The PDK used here is IHP SG13G2 with a modified .lib file: the timing, capacitance and power values were changed, while the .lef, .gds and wire RC files are unchanged. All results below are for the modified .lib, and differ from what the original PDK gives.

`src/rtl/ac_ostream_sched_if.sv`:
```
// Buffer-read and AXI-Stream signal bundle for ac_ostream_sched.
// The scheduler uses the master modport and the buffer/sink environment uses the slave modport.
interface ac_ostream_sched_if #(
    parameter int DATA_WIDTH = 24,
    parameter int N_PARALLEL = 2
);
    localparam int W = DATA_WIDTH * N_PARALLEL;

    logic         buf_empty;
    logic         buf_rd;
    logic [W-1:0] buf_rdata;
    logic         m_axis_tvalid;
    logic         m_axis_tready;
    logic [W-1:0] m_axis_tdata;
    logic         m_axis_tlast;
    logic         m_axis_tuser;

    modport master (
        input  buf_empty, buf_rdata, m_axis_tready,
        output buf_rd, m_axis_tvalid, m_axis_tdata, m_axis_tlast, m_axis_tuser
    );

    modport slave (
        output buf_empty, buf_rdata, m_axis_tready,
        input  buf_rd, m_axis_tvalid, m_axis_tdata, m_axis_tlast, m_axis_tuser
    );
endinterface

```
`src/rtl/ac_ostream_sched.sv`:
```
// Drains the wide output buffer onto an AXI-Stream master, framing beats into rows (tlast) and frames (tuser).
// Defining AC_OSTREAM_STALL_CNT_EN adds a 32-bit saturating stall_cycles output.
module ac_ostream_sched #(
    parameter int DATA_WIDTH     = 24,
    parameter int N_PARALLEL     = 2,
    parameter int DST_IMG_WIDTH  = 4096,
    parameter int DST_IMG_HEIGHT = 2160
) (
    input  logic               clk,
    input  logic               rst_n,
    input  logic               start,
    ac_ostream_sched_if.master bus,
    output logic               busy,
    output logic               frame_done
`ifdef AC_OSTREAM_STALL_CNT_EN
    ,
    output logic [31:0]        stall_cycles
`endif
);
    localparam int W             = DATA_WIDTH * N_PARALLEL;
    localparam int BEATS_PER_ROW = DST_IMG_WIDTH / N_PARALLEL;
    localparam int TOTAL_BEATS   = BEATS_PER_ROW * DST_IMG_HEIGHT;
    localparam int COL_W         = $clog2(BEATS_PER_ROW);
    localparam int ROW_W         = $clog2(DST_IMG_HEIGHT);
    localparam int ISS_W         = $clog2(TOTAL_BEATS + 1);

    typedef enum logic [1:0] {S_IDLE, S_RUN, S_DRAIN, S_DONE} state_e;

    state_e             state_q, state_d;
    logic [ISS_W-1:0]   issue_cnt_q, issue_cnt_d;
    logic [COL_W-1:0]   col_cnt_q, col_cnt_d;
    logic [ROW_W-1:0]   row_cnt_q, row_cnt_d;
    logic               inflight_q;
    logic               out_vld_q, out_vld_d, spare_vld_q, spare_vld_d;
    logic [W-1:0]       out_data_q, out_data_d, spare_data_q, spare_data_d;

    logic       hs, pop, start_acc, last_col, last_row, frame_end;
    logic [1:0] credit;

    assign start_acc = start & (state_q == S_IDLE);
    assign hs        = out_vld_q & bus.m_axis_tready;
    assign last_col  = (col_cnt_q == COL_W'(BEATS_PER_ROW - 1));
    assign last_row  = (row_cnt_q == ROW_W'(DST_IMG_HEIGHT - 1));
    assign frame_end = hs & last_col & last_row;

    // Words held in staging plus the one popped last cycle that lands this cycle.
    assign credit = 2'(out_vld_q) + 2'(spare_vld_q) + 2'(inflight_q);
    assign pop    = (state_q == S_RUN) & ~bus.buf_empty &
                    ((credit < 2'd2) | ((credit == 2'd2) & hs));

    // NOTE: async active-low reset and non-blocking assignments for every register; the staging
    // data registers are reset too so that tdata reads 0 while in reset.
    always_ff @(posedge clk or negedge rst_n) begin
        if (!rst_n) begin
            state_q      <= S_IDLE;
            issue_cnt_q  <= '0;
            col_cnt_q    <= '0;
            row_cnt_q    <= '0;
            inflight_q   <= 1'b0;
            out_vld_q    <= 1'b0;
            spare_vld_q  <= 1'b0;
            out_data_q   <= '0;
            spare_data_q <= '0;
        end else begin
            state_q      <= state_d;
            issue_cnt_q  <= issue_cnt_d;
            col_cnt_q    <= col_cnt_d;
            row_cnt_q    <= row_cnt_d;
            inflight_q   <= pop;
            out_vld_q    <= out_vld_d;
            spare_vld_q  <= spare_vld_d;
            out_data_q   <= out_data_d;
            spare_data_q <= spare_data_d;
        end
    end

    // NOTE: every always_comb output gets its default first so no path can infer a latch.
    always_comb begin
        state_d = state_q;
        case (state_q)
            S_IDLE:  if (start) state_d = S_RUN;
            S_RUN:   if (pop && issue_cnt_q == ISS_W'(TOTAL_BEATS - 1)) state_d = S_DRAIN;
            S_DRAIN: if (frame_end) state_d = S_DONE;
            S_DONE:  state_d = S_IDLE;
            default: state_d = S_IDLE;
        endcase
    end

    always_comb begin
        issue_cnt_d = issue_cnt_q;
        col_cnt_d   = col_cnt_q;
        row_cnt_d   = row_cnt_q;
        if (start_acc) begin
            issue_cnt_d = '0;
        end else if (pop) begin
            issue_cnt_d = issue_cnt_q + 1'b1;
        end
        if (frame_end) begin
            col_cnt_d = '0;
            row_cnt_d = '0;
        end else if (hs && last_col) begin
            col_cnt_d = '0;
            row_cnt_d = row_cnt_q + 1'b1;
        end else if (hs) begin
            col_cnt_d = col_cnt_q + 1'b1;
        end
    end

    // Skid staging: the spare only fills while the output register is occupied and not draining.
    always_comb begin
        out_vld_d    = out_vld_q;
        out_data_d   = out_data_q;
        spare_vld_d  = spare_vld_q;
        spare_data_d = spare_data_q;
        if (hs) begin
            if (spare_vld_q) begin
                out_data_d   = spare_data_q;
                spare_vld_d  = inflight_q;
                spare_data_d = bus.buf_rdata;
            end else begin
                out_vld_d  = inflight_q;
                out_data_d = bus.buf_rdata;
            end
        end else if (inflight_q) begin
            if (!out_vld_q) begin
                out_vld_d  = 1'b1;
                out_data_d = bus.buf_rdata;
            end else begin
                spare_vld_d  = 1'b1;
                spare_data_d = bus.buf_rdata;
            end
        end
    end

    assign bus.buf_rd        = pop;
    assign bus.m_axis_tvalid = out_vld_q;
    assign bus.m_axis_tdata  = out_data_q;
    assign bus.m_axis_tlast  = out_vld_q & last_col;
    assign bus.m_axis_tuser  = out_vld_q & (col_cnt_q == '0) & (row_cnt_q == '0);
    assign busy              = (state_q != S_IDLE);
    assign frame_done        = (state_q == S_DONE);

`ifdef AC_OSTREAM_STALL_CNT_EN
    logic [31:0] stall_q;

    always_ff @(posedge clk or negedge rst_n) begin
        if (!rst_n) begin
            stall_q <= '0;
        end else if (start_acc) begin
            stall_q <= '0;
        end else if (busy && out_vld_q && !bus.m_axis_tready && !(&stall_q)) begin
            stall_q <= stall_q + 32'd1;
        end
    end

    assign stall_cycles = stall_q;
`endif
endmodule
```
`src/flat_wrapper.sv`:
```
// flat-port wrapper written by rule: the top's interface ports become plain ports
module ac_ostream_sched_flat 
#(
    parameter int DATA_WIDTH     = 24,
    parameter int N_PARALLEL     = 2,
    parameter int DST_IMG_WIDTH  = 4096,
    parameter int DST_IMG_HEIGHT = 2160
)
  (clk, rst_n, start, busy, frame_done, bus_buf_empty, bus_buf_rdata, bus_m_axis_tready, bus_buf_rd, bus_m_axis_tvalid, bus_m_axis_tdata, bus_m_axis_tlast, bus_m_axis_tuser);
  ac_ostream_sched_if #(.DATA_WIDTH(DATA_WIDTH), .N_PARALLEL(N_PARALLEL)) bus_i ();
  input  logic clk;
  input  logic rst_n;
  input  logic start;
  output logic busy;
  output logic frame_done;
  input wire logic [$bits(bus_i.buf_empty)-1:0] bus_buf_empty;
  input wire logic [$bits(bus_i.buf_rdata)-1:0] bus_buf_rdata;
  input wire logic [$bits(bus_i.m_axis_tready)-1:0] bus_m_axis_tready;
  output wire logic [$bits(bus_i.buf_rd)-1:0] bus_buf_rd;
  output wire logic [$bits(bus_i.m_axis_tvalid)-1:0] bus_m_axis_tvalid;
  output wire logic [$bits(bus_i.m_axis_tdata)-1:0] bus_m_axis_tdata;
  output wire logic [$bits(bus_i.m_axis_tlast)-1:0] bus_m_axis_tlast;
  output wire logic [$bits(bus_i.m_axis_tuser)-1:0] bus_m_axis_tuser;
  assign bus_i.buf_empty = bus_buf_empty;
  assign bus_i.buf_rdata = bus_buf_rdata;
  assign bus_i.m_axis_tready = bus_m_axis_tready;
  assign bus_buf_rd = bus_i.buf_rd;
  assign bus_m_axis_tvalid = bus_i.m_axis_tvalid;
  assign bus_m_axis_tdata = bus_i.m_axis_tdata;
  assign bus_m_axis_tlast = bus_i.m_axis_tlast;
  assign bus_m_axis_tuser = bus_i.m_axis_tuser;
  ac_ostream_sched #(.DATA_WIDTH(DATA_WIDTH), .N_PARALLEL(N_PARALLEL), .DST_IMG_WIDTH(DST_IMG_WIDTH), .DST_IMG_HEIGHT(DST_IMG_HEIGHT)) u_core (.clk(clk), .rst_n(rst_n), .start(start), .bus(bus_i), .busy(busy), .frame_done(frame_done));
endmodule
```
`config.mk`:
```
export PLATFORM = ihp-sg13g2
export DESIGN_NAME = ac_ostream_sched_flat
export DESIGN_NICKNAME = d
export VERILOG_FILES = /design/src/rtl/ac_ostream_sched_if.sv /design/src/rtl/ac_ostream_sched.sv /design/src/flat_wrapper.sv
export SDC_FILE = /design/constraint.sdc
export NUM_CORES = 1
export LEC_CHECK = 0
export BUFFER_PORTS_ARGS = -buffer_cell sg13g2_buf_4
export CAP_MARGIN = 40
export CORE_MARGIN = 20
export CORE_UTILIZATION = 40
export CTS_CLUSTER_DIAMETER = 80
export DETAILED_ROUTE_END_ITERATION = 10
export LIB_FILES = /design/modified/sg13g2_stdcell_typ_1p20V_25C.lib
export PLACE_DENSITY_LB_ADDON = 0.12
export SYNTH_ARGS = -nofsm -noshare
export SYNTH_HDL_FRONTEND = slang
export SYNTH_SLANG_ARGS = --single-unit
```
`constraint.sdc`:
```
create_clock -name clk -period 1.4 [get_ports clk]
set_clock_uncertainty 0.1 [all_clocks]
set_input_delay 0.21 -clock clk [delete_from_list [all_inputs] [get_ports clk]]
set_output_delay 0.21 -clock clk [all_outputs]
set_load 0.01 [all_outputs]
```
`ihp-sg13g2_excerpts/config.mk`:
```
# From ihp-sg13g2/config.mk (excerpt)
# The design's config.mk overrides what is set with ?=.
export DONT_USE_CELLS += \
sg13g2_lgcp_1 \
sg13g2_sighold \
sg13g2_slgcp_1 \
sg13g2_dfrbp_2
export IO_PLACER_V ?= Metal2
export IO_PLACER_H ?= Metal3
export MIN_ROUTING_LAYER    ?= Metal2
export MAX_ROUTING_LAYER    ?= Metal5
```
`ihp-sg13g2_excerpts/tech.lef`:
```
# From ihp-sg13g2/lef/sg13g2_tech.lef (excerpt)
LAYER Metal1
  TYPE ROUTING ;
  DIRECTION HORIZONTAL ;
  PITCH 0.42 ;
  WIDTH 0.16 ;
END Metal1
LAYER Metal2
  TYPE ROUTING ;
  DIRECTION VERTICAL ;
  PITCH 0.48 ;
  WIDTH 0.20 ;
END Metal2
LAYER Metal3
  TYPE ROUTING ;
  DIRECTION HORIZONTAL ;
  PITCH 0.42 ;
  WIDTH 0.20 ;
END Metal3
LAYER Metal4
  TYPE ROUTING ;
  DIRECTION VERTICAL ;
  PITCH 0.48 ;
  WIDTH 0.20 ;
END Metal4
LAYER Metal5
  TYPE ROUTING ;
  DIRECTION HORIZONTAL ;
  PITCH 0.42 ;
  WIDTH 0.20 ;
END Metal5
# From ihp-sg13g2/lef/sg13g2_stdcell.lef (excerpt)
SITE CoreSite
  CLASS CORE ;
  SIZE 0.48 BY 3.78 ;
END CoreSite
```
`ihp-sg13g2_excerpts/setRC.tcl`:
```
# From ihp-sg13g2/setRC.tcl (excerpt)
# kohm/um and pF/um, for estimates until the routed wires are extracted.
set_layer_rc -layer Metal2 -resistance 2.53519E-03 -capacitance 1.69121E-04
set_layer_rc -layer Metal3 -resistance 1.54329E-03 -capacitance 1.82832E-04
set_layer_rc -layer Metal4 -resistance 6.31424E-04 -capacitance 1.66454E-04
set_layer_rc -layer Metal5 -resistance 6.84051E-04 -capacitance 8.57431E-05
set_wire_rc -signal -resistance 2.07259E-03 -capacitance 1.73072E-04
set_wire_rc -clock -resistance 2.48603E-03 -capacitance 1.44812E-04
```
`ihp-sg13g2_excerpts/modified/cells.lib`:
```
/* modified .lib (not the original values) */
/* An excerpt, not the whole library; the values are the modified ones that the flow read. Cells:
   for some kinds of gate, the type with the most total area after synthesis. It also covers part of
   the worst setup path after layout. Delay tables are given for some arcs of that path, cut to the
   rows and columns near its slews and loads. Further tables are examples, with their first few
   index points only. Everything else is left out. */
/* /design/modified/sg13g2_stdcell_typ_1p20V_25C.lib (modified) */
library (sg13g2_stdcell_typ_1p20V_25C) {
  delay_model : table_lookup;
  capacitive_load_unit (1,pf);
  leakage_power_unit : "1pW";
  time_unit : "1ns";
  voltage_unit : "1V";
  nom_voltage : 1.2;
  power_lut_template (POWER_7x7ds1) {
    variable_1 : input_transition_time;
    variable_2 : total_output_net_capacitance;
  }
  lu_table_template (TIMING_DELAY_7x7ds1) {
    variable_1 : input_net_transition;
    variable_2 : total_output_net_capacitance;
  }
  power_lut_template (passive_POWER_7x1ds1) {
    variable_1 : input_transition_time;
  }
  cell (sg13g2_a21oi_1) {
    area : 9.072;
    cell_leakage_power : 81.2787;
    pin (Y) {
      direction : "output";
      function : "!((A1*A2)+B1)";
      max_capacitance : 0.3;
      timing () {
        related_pin : "A1";
        timing_sense : negative_unate;
        timing_type : combinational;
        cell_rise (TIMING_DELAY_7x7ds1) {
          index_1 ("0.0186, 0.0966, 0.174");
          index_2 ("0.001, 0.0234");
          values ( \
            "0.0426883, 0.16262", \
            "0.0661095, 0.192157", \
            "0.0789303, 0.216991" \
          );
        }
      }
    }
    pin (A1) {
      direction : "input";
      capacitance : 0.00373726;
    }
    pin (A2) {
      direction : "input";
      capacitance : 0.00378137;
    }
    pin (B1) {
      direction : "input";
      capacitance : 0.00356908;
    }
  }
  cell (sg13g2_and4_1) {
    area : 14.5152;
    cell_leakage_power : 126.084;
    pin (X) {
      direction : "output";
      function : "(A*B*C*D)";
      max_capacitance : 0.3;
      timing () {
        related_pin : "A";
        timing_sense : positive_unate;
        timing_type : combinational;
        cell_rise (TIMING_DELAY_7x7ds1) {
          index_1 ("0.0186, 0.0966");
          index_2 ("0.001, 0.0234, 0.039");
          values ( \
            "0.101267, 0.175018, 0.215574", \
            "0.128035, 0.202398, 0.242881" \
          );
        }
      }
    }
    pin (A) {
      direction : "input";
      capacitance : 0.00272524;
    }
    pin (B) {
      direction : "input";
      capacitance : 0.00287016;
    }
    pin (C) {
      direction : "input";
      capacitance : 0.00286487;
    }
    pin (D) {
      direction : "input";
      capacitance : 0.00287402;
    }
  }
  cell (sg13g2_buf_1) {
    area : 7.2576;
    cell_leakage_power : 75.0156;
    pin (X) {
      direction : "output";
      function : "A";
      max_capacitance : 0.3;
    }
    pin (A) {
      direction : "input";
      capacitance : 0.00289714;
    }
  }
  cell (sg13g2_buf_2) {
    area : 9.072;
    pin (X) {
      direction : "output";
      function : "A";
      max_capacitance : 0.6;
      timing () {
        related_pin : "A";
        timing_sense : positive_unate;
        timing_type : combinational;
        cell_fall (TIMING_DELAY_7x7ds1) {
          index_1 ("0.0186, 0.0966, 0.174");
          index_2 ("0.001, 0.0468");
          values ( \
            "0.0598267, 0.120117", \
            "0.0953821, 0.156946", \
            "0.118758, 0.182189" \
          );
        }
      }
    }
    pin (A) {
      direction : "input";
      capacitance : 0.00335265;
    }
  }
  cell (sg13g2_buf_4) {
    area : 14.5152;
    pin (X) {
      direction : "output";
      function : "A";
      max_capacitance : 1.2;
      timing () {
        related_pin : "A";
        timing_sense : positive_unate;
        timing_type : combinational;
        cell_rise (TIMING_DELAY_7x7ds1) {
          index_1 ("0.0966, 0.174, 0.3294");
          index_2 ("0.001, 0.0936");
          values ( \
            "0.110311, 0.185567", \
            "0.139228, 0.216907", \
            "0.182296, 0.265234" \
          );
        }
      }
    }
    pin (A) {
      direction : "input";
      capacitance : 0.00473875;
    }
  }
  cell (sg13g2_dfrbpq_1) {
    area : 48.9888;
    cell_leakage_power : 377.782;
    pin (Q) {
      direction : "output";
      function : "IQ";
      max_capacitance : 0.3;
    }
    pin (CLK) {
      direction : "input";
      capacitance : 0.00240962;
      internal_power () {
        rise_power (passive_POWER_7x1ds1) {
          index_1 ("0.0186, 0.0966");
          values ( \
            "0.0154655, 0.0149247" \
          );
        }
      }
    }
    pin (D) {
      direction : "input";
      capacitance : 0.00123507;
    }
    pin (RESET_B) {
      direction : "input";
      capacitance : 0.00442539;
    }
    ff (IQ,IQN) {
      clear : "RESET_B'";
      clocked_on : "CLK";
      next_state : "D";
    }
  }
  cell (sg13g2_dfrbpq_2) {
    area : 50.8032;
    pin (Q) {
      direction : "output";
      function : "IQ";
      max_capacitance : 0.6;
      timing () {
        related_pin : "CLK";
        timing_sense : non_unate;
        timing_type : rising_edge;
        cell_rise (TIMING_DELAY_7x7ds1) {
          index_1 ("0.0186, 0.0966, 0.174");
          index_2 ("0.001, 0.0468, 0.078");
          values ( \
            "0.179203, 0.255992, 0.3026", \
            "0.21938, 0.29616, 0.342733", \
            "0.246865, 0.323628, 0.370157" \
          );
        }
      }
    }
    pin (CLK) {
      direction : "input";
      capacitance : 0.00241778;
    }
    pin (D) {
      direction : "input";
      capacitance : 0.00123825;
    }
    pin (RESET_B) {
      direction : "input";
      capacitance : 0.00446373;
    }
    ff (IQ,IQN) {
      clear : "RESET_B'";
      clocked_on : "CLK";
      next_state : "D";
    }
  }
  cell (sg13g2_inv_1) {
    area : 5.4432;
    cell_leakage_power : 61.1131;
    pin (Y) {
      direction : "output";
      function : "!(A)";
      max_capacitance : 0.3;
      timing () {
        related_pin : "A";
        timing_sense : negative_unate;
        timing_type : combinational;
        cell_rise (TIMING_DELAY_7x7ds1) {
          index_1 ("0.0186, 0.0966");
          index_2 ("0.001, 0.0234");
          values ( \
            "0.0185082, 0.0764072", \
            "0.0358501, 0.114641" \
          );
        }
      }
    }
    pin (A) {
      direction : "input";
      capacitance : 0.00286745;
    }
  }
  cell (sg13g2_mux2_1) {
    area : 18.144;
    cell_leakage_power : 221.705;
    pin (X) {
      direction : "output";
      function : "(!S*A0)+(S*A1)";
      max_capacitance : 0.3;
      timing () {
        related_pin : "A0";
        timing_sense : positive_unate;
        timing_type : combinational;
        cell_rise (TIMING_DELAY_7x7ds1) {
          index_1 ("0.0186, 0.0966");
          index_2 ("0.001, 0.0234");
          values ( \
            "0.0567666, 0.107509", \
            "0.0822841, 0.133266" \
          );
        }
      }
      internal_power () {
        related_pin : "S";
        rise_power (POWER_7x7ds1) {
          index_1 ("0.0186, 0.0966, 0.174");
          index_2 ("0.001, 0.0234, 0.039");
          values ( \
            "0.00934907, 0.00974109, 0.00976942", \
            "0.00925499, 0.00962713, 0.00968728", \
            "0.00922286, 0.00952207, 0.00958552" \
          );
        }
      }
    }
    pin (A0) {
      direction : "input";
      capacitance : 0.00344788;
    }
    pin (A1) {
      direction : "input";
      capacitance : 0.00357692;
    }
    pin (S) {
      direction : "input";
      capacitance : 0.00626238;
    }
  }
  cell (sg13g2_nand4_1) {
    area : 10.8864;
    cell_leakage_power : 60.4374;
    pin (Y) {
      direction : "output";
      function : "!(A*B*C*D)";
      max_capacitance : 0.3;
      timing () {
        related_pin : "D";
        timing_sense : negative_unate;
        timing_type : combinational;
        cell_fall (TIMING_DELAY_7x7ds1) {
          index_1 ("0.0186, 0.0966, 0.174");
          index_2 ("0.001, 0.0234");
          values ( \
            "0.0829563, 0.26089", \
            "0.108794, 0.289985", \
            "0.1265, 0.313436" \
          );
        }
      }
    }
    pin (A) {
      direction : "input";
      capacitance : 0.00356008;
    }
    pin (B) {
      direction : "input";
      capacitance : 0.00373282;
    }
    pin (C) {
      direction : "input";
      capacitance : 0.00375605;
    }
    pin (D) {
      direction : "input";
      capacitance : 0.00371918;
    }
  }
  cell (sg13g2_nor2_1) {
    area : 7.2576;
    cell_leakage_power : 56.388;
    pin (Y) {
      direction : "output";
      function : "!(A+B)";
      max_capacitance : 0.3;
    }
    pin (A) {
      direction : "input";
      capacitance : 0.00294946;
    }
    pin (B) {
      direction : "input";
      capacitance : 0.00283149;
    }
  }
  cell (sg13g2_nor4_2) {
    area : 21.7728;
    pin (Y) {
      direction : "output";
      function : "!(A+B+C+D)";
      max_capacitance : 0.6;
      timing () {
        related_pin : "C";
        timing_sense : negative_unate;
        timing_type : combinational;
        cell_rise (TIMING_DELAY_7x7ds1) {
          index_1 ("0.0186, 0.0966");
          index_2 ("0.001, 0.0468");
          values ( \
            "0.0750215, 0.300535", \
            "0.0944353, 0.321956" \
          );
        }
      }
    }
    pin (A) {
      direction : "input";
      capacitance : 0.00558611;
    }
    pin (B) {
      direction : "input";
      capacitance : 0.00554565;
    }
    pin (C) {
      direction : "input";
      capacitance : 0.0055019;
    }
    pin (D) {
      direction : "input";
      capacitance : 0.00536795;
    }
  }
  cell (sg13g2_o21ai_1) {
    area : 9.072;
    cell_leakage_power : 86.1152;
    pin (Y) {
      direction : "output";
      function : "!((A1+A2)*B1)";
      max_capacitance : 0.3;
      timing () {
        related_pin : "A1";
        timing_sense : negative_unate;
        timing_type : combinational;
        cell_rise (TIMING_DELAY_7x7ds1) {
          index_1 ("0.0186, 0.0966");
          index_2 ("0.001, 0.0234, 0.039");
          values ( \
            "0.0768677, 0.257171, 0.380632", \
            "0.109651, 0.294437, 0.418223" \
          );
        }
      }
    }
    pin (A1) {
      direction : "input";
      capacitance : 0.00306811;
    }
    pin (A2) {
      direction : "input";
      capacitance : 0.00303995;
    }
    pin (B1) {
      direction : "input";
      capacitance : 0.00292076;
    }
  }
  cell (sg13g2_or3_1) {
    area : 12.7008;
    cell_leakage_power : 65.8384;
    pin (X) {
      direction : "output";
      function : "(A+B+C)";
      max_capacitance : 0.3;
      timing () {
        related_pin : "A";
        timing_sense : positive_unate;
        timing_type : combinational;
        cell_rise (TIMING_DELAY_7x7ds1) {
          index_1 ("0.0186, 0.0966");
          index_2 ("0.001, 0.0234, 0.039");
          values ( \
            "0.0748854, 0.153349, 0.204052", \
            "0.122313, 0.201233, 0.251891" \
          );
        }
      }
    }
    pin (A) {
      direction : "input";
      capacitance : 0.00223104;
    }
    pin (B) {
      direction : "input";
      capacitance : 0.00217376;
    }
    pin (C) {
      direction : "input";
      capacitance : 0.00206665;
    }
  }
  cell (sg13g2_xnor2_1) {
    area : 14.5152;
    cell_leakage_power : 118.808;
    pin (Y) {
      direction : "output";
      function : "!(A^B)";
      max_capacitance : 0.3;
      timing () {
        related_pin : "A";
        timing_sense : non_unate;
        timing_type : combinational;
        cell_rise (TIMING_DELAY_7x7ds1) {
          index_1 ("0.0186, 0.0966, 0.174");
          index_2 ("0.001, 0.0234");
          values ( \
            "0.0391652, 0.134219", \
            "0.0589952, 0.15738", \
            "0.071314, 0.177384" \
          );
        }
      }
      internal_power () {
        related_pin : "B";
        rise_power (POWER_7x7ds1) {
          index_1 ("0.0186, 0.0966");
          index_2 ("0.001, 0.0234");
          values ( \
            "0.00827285, 0.00823846", \
            "0.00792217, 0.00808612" \
          );
        }
      }
    }
    pin (A) {
      direction : "input";
      capacitance : 0.00646506;
    }
    pin (B) {
      direction : "input";
      capacitance : 0.00585156;
    }
  }
}
```
(results with the modified .lib)
-- Yosys cells after proc, flatten, opt, wreduce, memory -nomap -nowiden
Index checks and enable logic that the tools add are counted.
- register bits after elaboration: 147
- input bits: 53
- output and inout port bits: 54
- logic and storage cells: 82
- reductions and logical operators: 16
- $add $sub $neg: 5
- eq/ne operators: 13
- mux-type cells: 26
- bitwise operators: 12
- $lt $le $gt $ge: 1
- operator list (operator ; count):
    2-to-1 mux 48 bit ; 8
    2-to-1 mux 23 bit ; 2
    2-to-1 mux 11 bit ; 3
    2-to-1 mux 12 bit ; 2
    adder 23 x 1 -> 23 bit, second input constant ; 1
    == test 23 bit, second input constant ; 1
    adder 12 x 1 -> 12 bit, second input constant ; 1
    == test 12 bit, second input constant ; 1
    zero test 12 bit ; 1
    adder 11 x 1 -> 11 bit, second input constant ; 1
    == test 11 bit, second input constant ; 1
    zero test 11 bit ; 1
    AND 1 bit ; 10
    nonzero test 2 bit ; 5
    != test 2 bit, second input constant ; 4
    one-hot mux 2 bit (4 select lines) ; 1
    2-to-1 mux 1 bit ; 7
    == test 2 bit, second input constant ; 3
    2-to-1 mux 2 bit ; 3
    AND reduction 2 bit ; 3
    AND reduction 3 bit ; 2
    != test 2 x 1 -> 1 bit, second input constant ; 2
    nonzero test 3 bit ; 1
    adder 1 x 1 -> 2 bit ; 1
    7 further kinds ; 8

-- Longest topological paths before layout
- depth in word-level cells: 9
- depth in mapped cells: 9

-- Least setup slack after synthesis
OpenSTA, ideal clock, no wires.
- path kind: reg-to-reg
- start point: register u_core.col_cnt_q[6]
- end point: register u_core.state_q[0]
- library setup time: 0.124 ns
- clock period less this slack: 1.445 ns
- cell stages (with the launch flop): 6
- data arrival time: 1.221 ns
- path slack: -0.045 ns
- path through: dfrbpq_1 -> nand4_1 -> nor4_2 -> nand4_1 -> o21ai_1 -> a21o_1
- longest elaborated chain between the ends: 5
- ends and longest elaborated chain (element ; line ; source):
    from (decl) ; ac_ostream_sched.sv:31 ; logic [COL_W-1:0] col_cnt_q, col_cnt_d;
    from (signal assigned) ; ac_ostream_sched.sv:67 ; col_cnt_q <= col_cnt_d;
    == test 11 bit ; ac_ostream_sched.sv:42 ; assign last_col = (col_cnt_q == COL_W'(BEATS_PER_ROW - 1));
    AND 1 bit (2 in series) ; ac_ostream_sched.sv:44 ; assign frame_end = hs & last_col & last_row;
    != test 2 x 1 -> 1 bit (no source line) ; -- ;
    AND reduction 3 bit (no source line) ; -- ;
    to (signal assigned) ; ac_ostream_sched.sv:65 ; state_q <= state_d;
    to (decl) ; ac_ostream_sched.sv:29 ; state_e state_q, state_d;
No other way between the ends.
A chain may end at the register's enable or synchronous reset.

-- Final worst setup path
- start point: register u_core.col_cnt_q[6]
- end point: output port bus_m_axis_tlast
- longest elaborated chain between the ends: 2
- ends and longest elaborated chain (element ; line ; source):
    == test 11 bit ; ac_ostream_sched.sv:42 ;
    AND 1 bit ; ac_ostream_sched.sv:138 ; assign bus.m_axis_tlast = out_vld_q & last_col;
    to (decl) ; flat_wrapper.sv:22 ; output wire logic [$bits(bus_i.m_axis_tlast)-1:0] bus_m_axis_tlast;
No other way between the ends.

-- The excerpt's cells in the synthesized netlist
- cells by type (library cell ; count ; total area (um^2)):
    dfrbpq_1 ; 147 ; 7201.4
    mux2_1 ; 144 ; 2612.7
    xnor2_1 ; 17 ; 246.8
    nand4_1 ; 20 ; 217.7
    o21ai_1 ; 24 ; 217.7
    buf_1 ; 25 ; 181.4
    a21oi_1 ; 17 ; 154.2
    or3_1 ; 12 ; 152.4
    nor2_1 ; 19 ; 137.9
    and4_1 ; 5 ; 72.6
    inv_1 ; 13 ; 70.8
    nor4_2 ; 2 ; 43.5
    buf_2 ; 4 ; 36.3
    other types (12) ; 88 ; 874.5
    all cells ; 537 ; 12220.0

-- Worst setup path after layout, arc by arc
With extracted wires. A load is pins plus wire; the timer also models wire resistance, so a delay can differ from the table's value at that load.
- path kind: reg-to-output
- launch clock arrival: 0.3926 ns
- arc by arc (library cell ; timing arc ; edge in and out ; input wire delay (ns) ; input slew (ns) ; fanout ; output load (pF) ; arc delay (ns)):
    dfrbpq_2 ; CLK->Q ; rise->rise ; 0.0000 ; 0.0227 ; 5 ; 0.0255 ; 0.2222
    nand4_1 ; D->Y ; rise->fall ; 0.0002 ; 0.0676 ; 2 ; 0.0080 ; 0.1556
    buf_2 ; A->X ; fall->fall ; 0.0000 ; 0.1236 ; 2 ; 0.0117 ; 0.1181
    nor4_2 ; C->Y ; fall->rise ; 0.0001 ; 0.0329 ; 1 ; 0.0101 ; 0.1235
    buf_4 ; A->X ; rise->rise ; 0.0002 ; 0.1207 ; 1 ; 0.0129 ; 0.1290
- data arrival time: 1.1419 ns
- data required time: 1.0900 ns
- path slack: -0.0519 ns

(results with the modified .lib)
==> metrics.csv <==
stage;metric;value;unit
clock_tree;clkTransAtPathRegs;20;ps
pwr;p_total;0.0236;W
die;initial_core_util;0.412;
run;maxCapViolCount;0;
placement;pre_cts_slack;-8.01;ps
die;dieHeight;215;um
timing;relSlewSlack;0.883;
logic_synthesis;synth-seq-cells;147;
pwr;seqPwrFrac;0.498;
detailed_routing;wl;23700;um
logic_synthesis;synth_fp_nets;590;
timing;hold_viol;0;
layout;fillCellCount;1475;
timing;setup_ws;-51.9;ps
grt;grt_overflow_total;0;
grt;grt_usage;0.0680;
placement;io_buffers;106;
die;core;29600;um^2
timing;period_share;1.04;
grt;antenna_found_initial;0;
worst_setup_path;slowest_delay;220;ps
worst_setup_path;cp_top_family;simple AND/OR/NAND/NOR gates;
placement;dpl.hpwl;16800;um
placement;place.gp.congestion;0.476;
logic_synthesis;ys_seq_area_frac;0.589;
logic_synthesis;netlist_top_cells_area;dfrbpq_1, mux2_1, xnor2_1;
detailed_routing;first_iter_violations;175;
clock_tree;htreeDepth;5;
clock_tree;clk_latency;400;ps
timing;rsz0062_at_grt;true;
detailed_routing;drc;0;
detailed_routing;num_vias;5063;
clock_tree;tritoncts;built;
die;tap-cell-count;0;
run_status;status;complete, but fails checks;
pwr;power.switching;0.00385;W
layout;drive_gt1_frac;0.259;
die;fp-row-count;45;
worst_setup_path;crit_path_start_kind;register;
worst_setup_path;r2r_cells;6;
timing;worstMarginPinSlew;294;ps
die;die-area;46100;um^2
logic_synthesis;avgSynthCellArea;22.8;um^2
clock_tree;cts_buffer_depth;3;
pwr;p_clk_frac;0.290;
worst_setup_path;r2r_end;u_core.row_cnt_q[11];
worst_setup_path;critical_path_required;1090;ps
pwr;p_per_area;1370;nW/um^2
worst_setup_path;crit_buf_inv;2;
worst_setup_path;crit_chain;nand4_1, buf_2, nor4_2, buf_4;
grt;grt_max_degree;17;
pwr;max-vdd-ir-drop;14600;uV
timing;hold_ws;56.6;ps
die;die_x;215;um
logic_synthesis;synth.cell_area;12200;um^2
detailed_routing;drt_pass1_iterations;4;
detailed_routing;postRouteAntennaNets;0;
worst_setup_path;arrival;1140;ps
logic_synthesis;syn_inst;537;
timing;setup_viol;2;
timing;fmax;689;MHz
die;io-pin-count;107;
logic_synthesis;synthDistinctLibCells;25;
pwr;p_int;0.0197;W
layout;areaGrowthSynthToFinish;40.5;%
detailed_routing;wire_per_inst;27.8;um
detailed_routing;via_per_inst;5.93;
timing;slew_viol_final;0;
pwr;p_leak;705;nW
clock_tree;cts.sink_count;147;
timing;drv_fanout;1;
run_status;violations;fanout limit, setup timing;
worst_setup_path;cp-end-kind;output port;
grt;grt_pass1_wl;36000;um
timing;finalCriticalPeriod;1450;ps
logic_synthesis;synth_top_area_frac;0.589;
min_path;worstHoldPathType;in -> async;
worst_setup_path;r2r-start;u_core.col_cnt_q[6];
layout;diodes;0;
layout;nets;896;
worst_setup_path;r2r_slack;60;ps
clock_tree;cts-root-buf;buf_8;
worst_setup_path;crit_fanout;5;
grt;first_global_vias;5383;
worst_setup_path;cpMaxStageDelayCell;dfrbpq_2;
logic_synthesis;yosysTopAreaCell;dfrbpq_1;
logic_synthesis;ys_warn_count;1;
clock_tree;numCtsBuffers;49;
worst_setup_path;critical_path_class;reg -> out;
pwr;netSwitchingFraction;0.163;
pwr;pwr-share-comb;0.212;
==> metal layers <==
metal	track usage	vias up	wire length [um]
Metal5	0	-	7
Metal4	0.000484	2	505
Metal3	0.109	88	10500
Metal2	0.169	2289	12700
Metal1	-	2684	-
==> cell usage after synthesis, drive strengths merged <==
master / count
buf: 29
nor2b: 3
inv: 13
nand3b: 4
or3: 12
dfrbpq: 147
xnor2: 17
a21oi: 17
and3: 5
nor4: 9
a21o: 3
mux2: 144
xor2: 10
nand4: 20
nand2b: 5
nand3: 20
nor3: 5
and2: 6
o21ai: 24
nor2: 19
and4: 5
or2: 1
nand2: 19
==> cells by family after synthesis <==
family,Yosys count,synth area share
xor gates and xnor gates,27,0.0321
muxes,144,0.214
buffers and inverters,42,0.0236
and+or+nand+nor,133,0.108
AOI/OAI and AO/OA,44,0.0336
DFF,147,0.589
==> area by class of cell <==
| class | count | area, um^2 | share of cell area |
|---|---|---|---|
| Inverter | 13 | 72.6 | 0.00423 |
| Multi-Input combinational cell | 348 | 4800 | 0.280 |
| Sequential cell | 147 | 7220 | 0.421 |
| Timing Repair Buffer | 284 | 3490 | 0.203 |
| Clock buffer | 49 | 1500 | 0.0876 |
| Clock inverter | 13 | 70.8 | 0.00412 |
==> how the worst max path moves through the flow <==
stage / startpoint / end / depth (start not counted) / slack (ps)
floorplan: u_core.col_cnt_q[6] / u_core.state_q[0] / 5 / -20
detailed placement: u_core.issue_cnt_q[13] / u_core.issue_cnt_q[18] / 6 / -8
finish: u_core.col_cnt_q[6] / bus_m_axis_tlast / 4 / -50
CTS: u_core.col_cnt_q[9] / bus_m_axis_tlast / 4 / -80
global route: u_core.col_cnt_q[6] / bus_m_axis_tlast / 4 / -150
global placement: bus_m_axis_tready / u_core.bus.m_axis_tdata[11] / 6 / 30
==> power groups by stage <==
stage	Sequential [W]	Clock, W	Combinational, W
final	0.0117	0.00685	0.00500
after floorplan	0.0117	0	0.00239
after global placement	0.0118	0	0.00468
after detailed placement	0.0118	0	0.00470
after global routing	0.0119	0.00713	0.00534
after CTS	0.0118	0.00692	0.00493
==> placed cells by master, fill, tap and decap left out <==
master	n
and2_1	6
nor2b_2	2
buf_1	88
buf_8	38
and3_1	5
inv_1	25
or2_1	1
nor2_2	2
or3_1	12
nor4_1	4
nand3_1	20
buf_16	16
dlygate4sd3_1	51
nand2b_1	5
nor2b_1	1
xnor2_1	17
nand4_1	20
a21oi_1	16
nor2_1	17
a21oi_2	1
nand3b_1	4
xor2_1	10
dfrbpq_2	12
nor3_2	2
buf_4	116
and4_1	5
nor4_2	5
inv_2	1
buf_2	24
mux2_1	144
nand2_1	17
nand2_2	2
o21ai_1	24
nor3_1	3
dfrbpq_1	135
a21o_1	3
==> sequential cells by signal (all words and copies together), names as in the netlist <==
name / flops
u_core.bus.m_axis_tdata: 48
u_core.spare_data_q: 48
u_core.issue_cnt_q: 23
u_core.row_cnt_q: 12
u_core.col_cnt_q: 11
u_core.state_q: 2
u_core.bus.m_axis_tvalid: 1
u_core.inflight_q: 1
u_core.spare_vld_q: 1
==> what timing repair did <==
item / CTS / global route
hold endpoints to repair: 100 / 0
pin swaps: 7 / 21
gates resized for setup: 16 / 17
endpoints found under the setup margin: 5 / 40
setup buffers: 16 / 21
hold buffers: 51 / 0
==> stage by stage <==
step	instances	instance area (um^2)	utilization	TNS [ps]
6_report	854	17200	0.579	-94.2
3_3_place_gp	707	14400	0.485	0
4_1_cts	835	17000	0.572	-133
5_1_grt	854	17200	0.579	-443
2_1_floorplan	537	12200	-	-22.6
3_5_place_dp	707	14400	0.485	-9.32
Power figures use the tool's default switching activity.
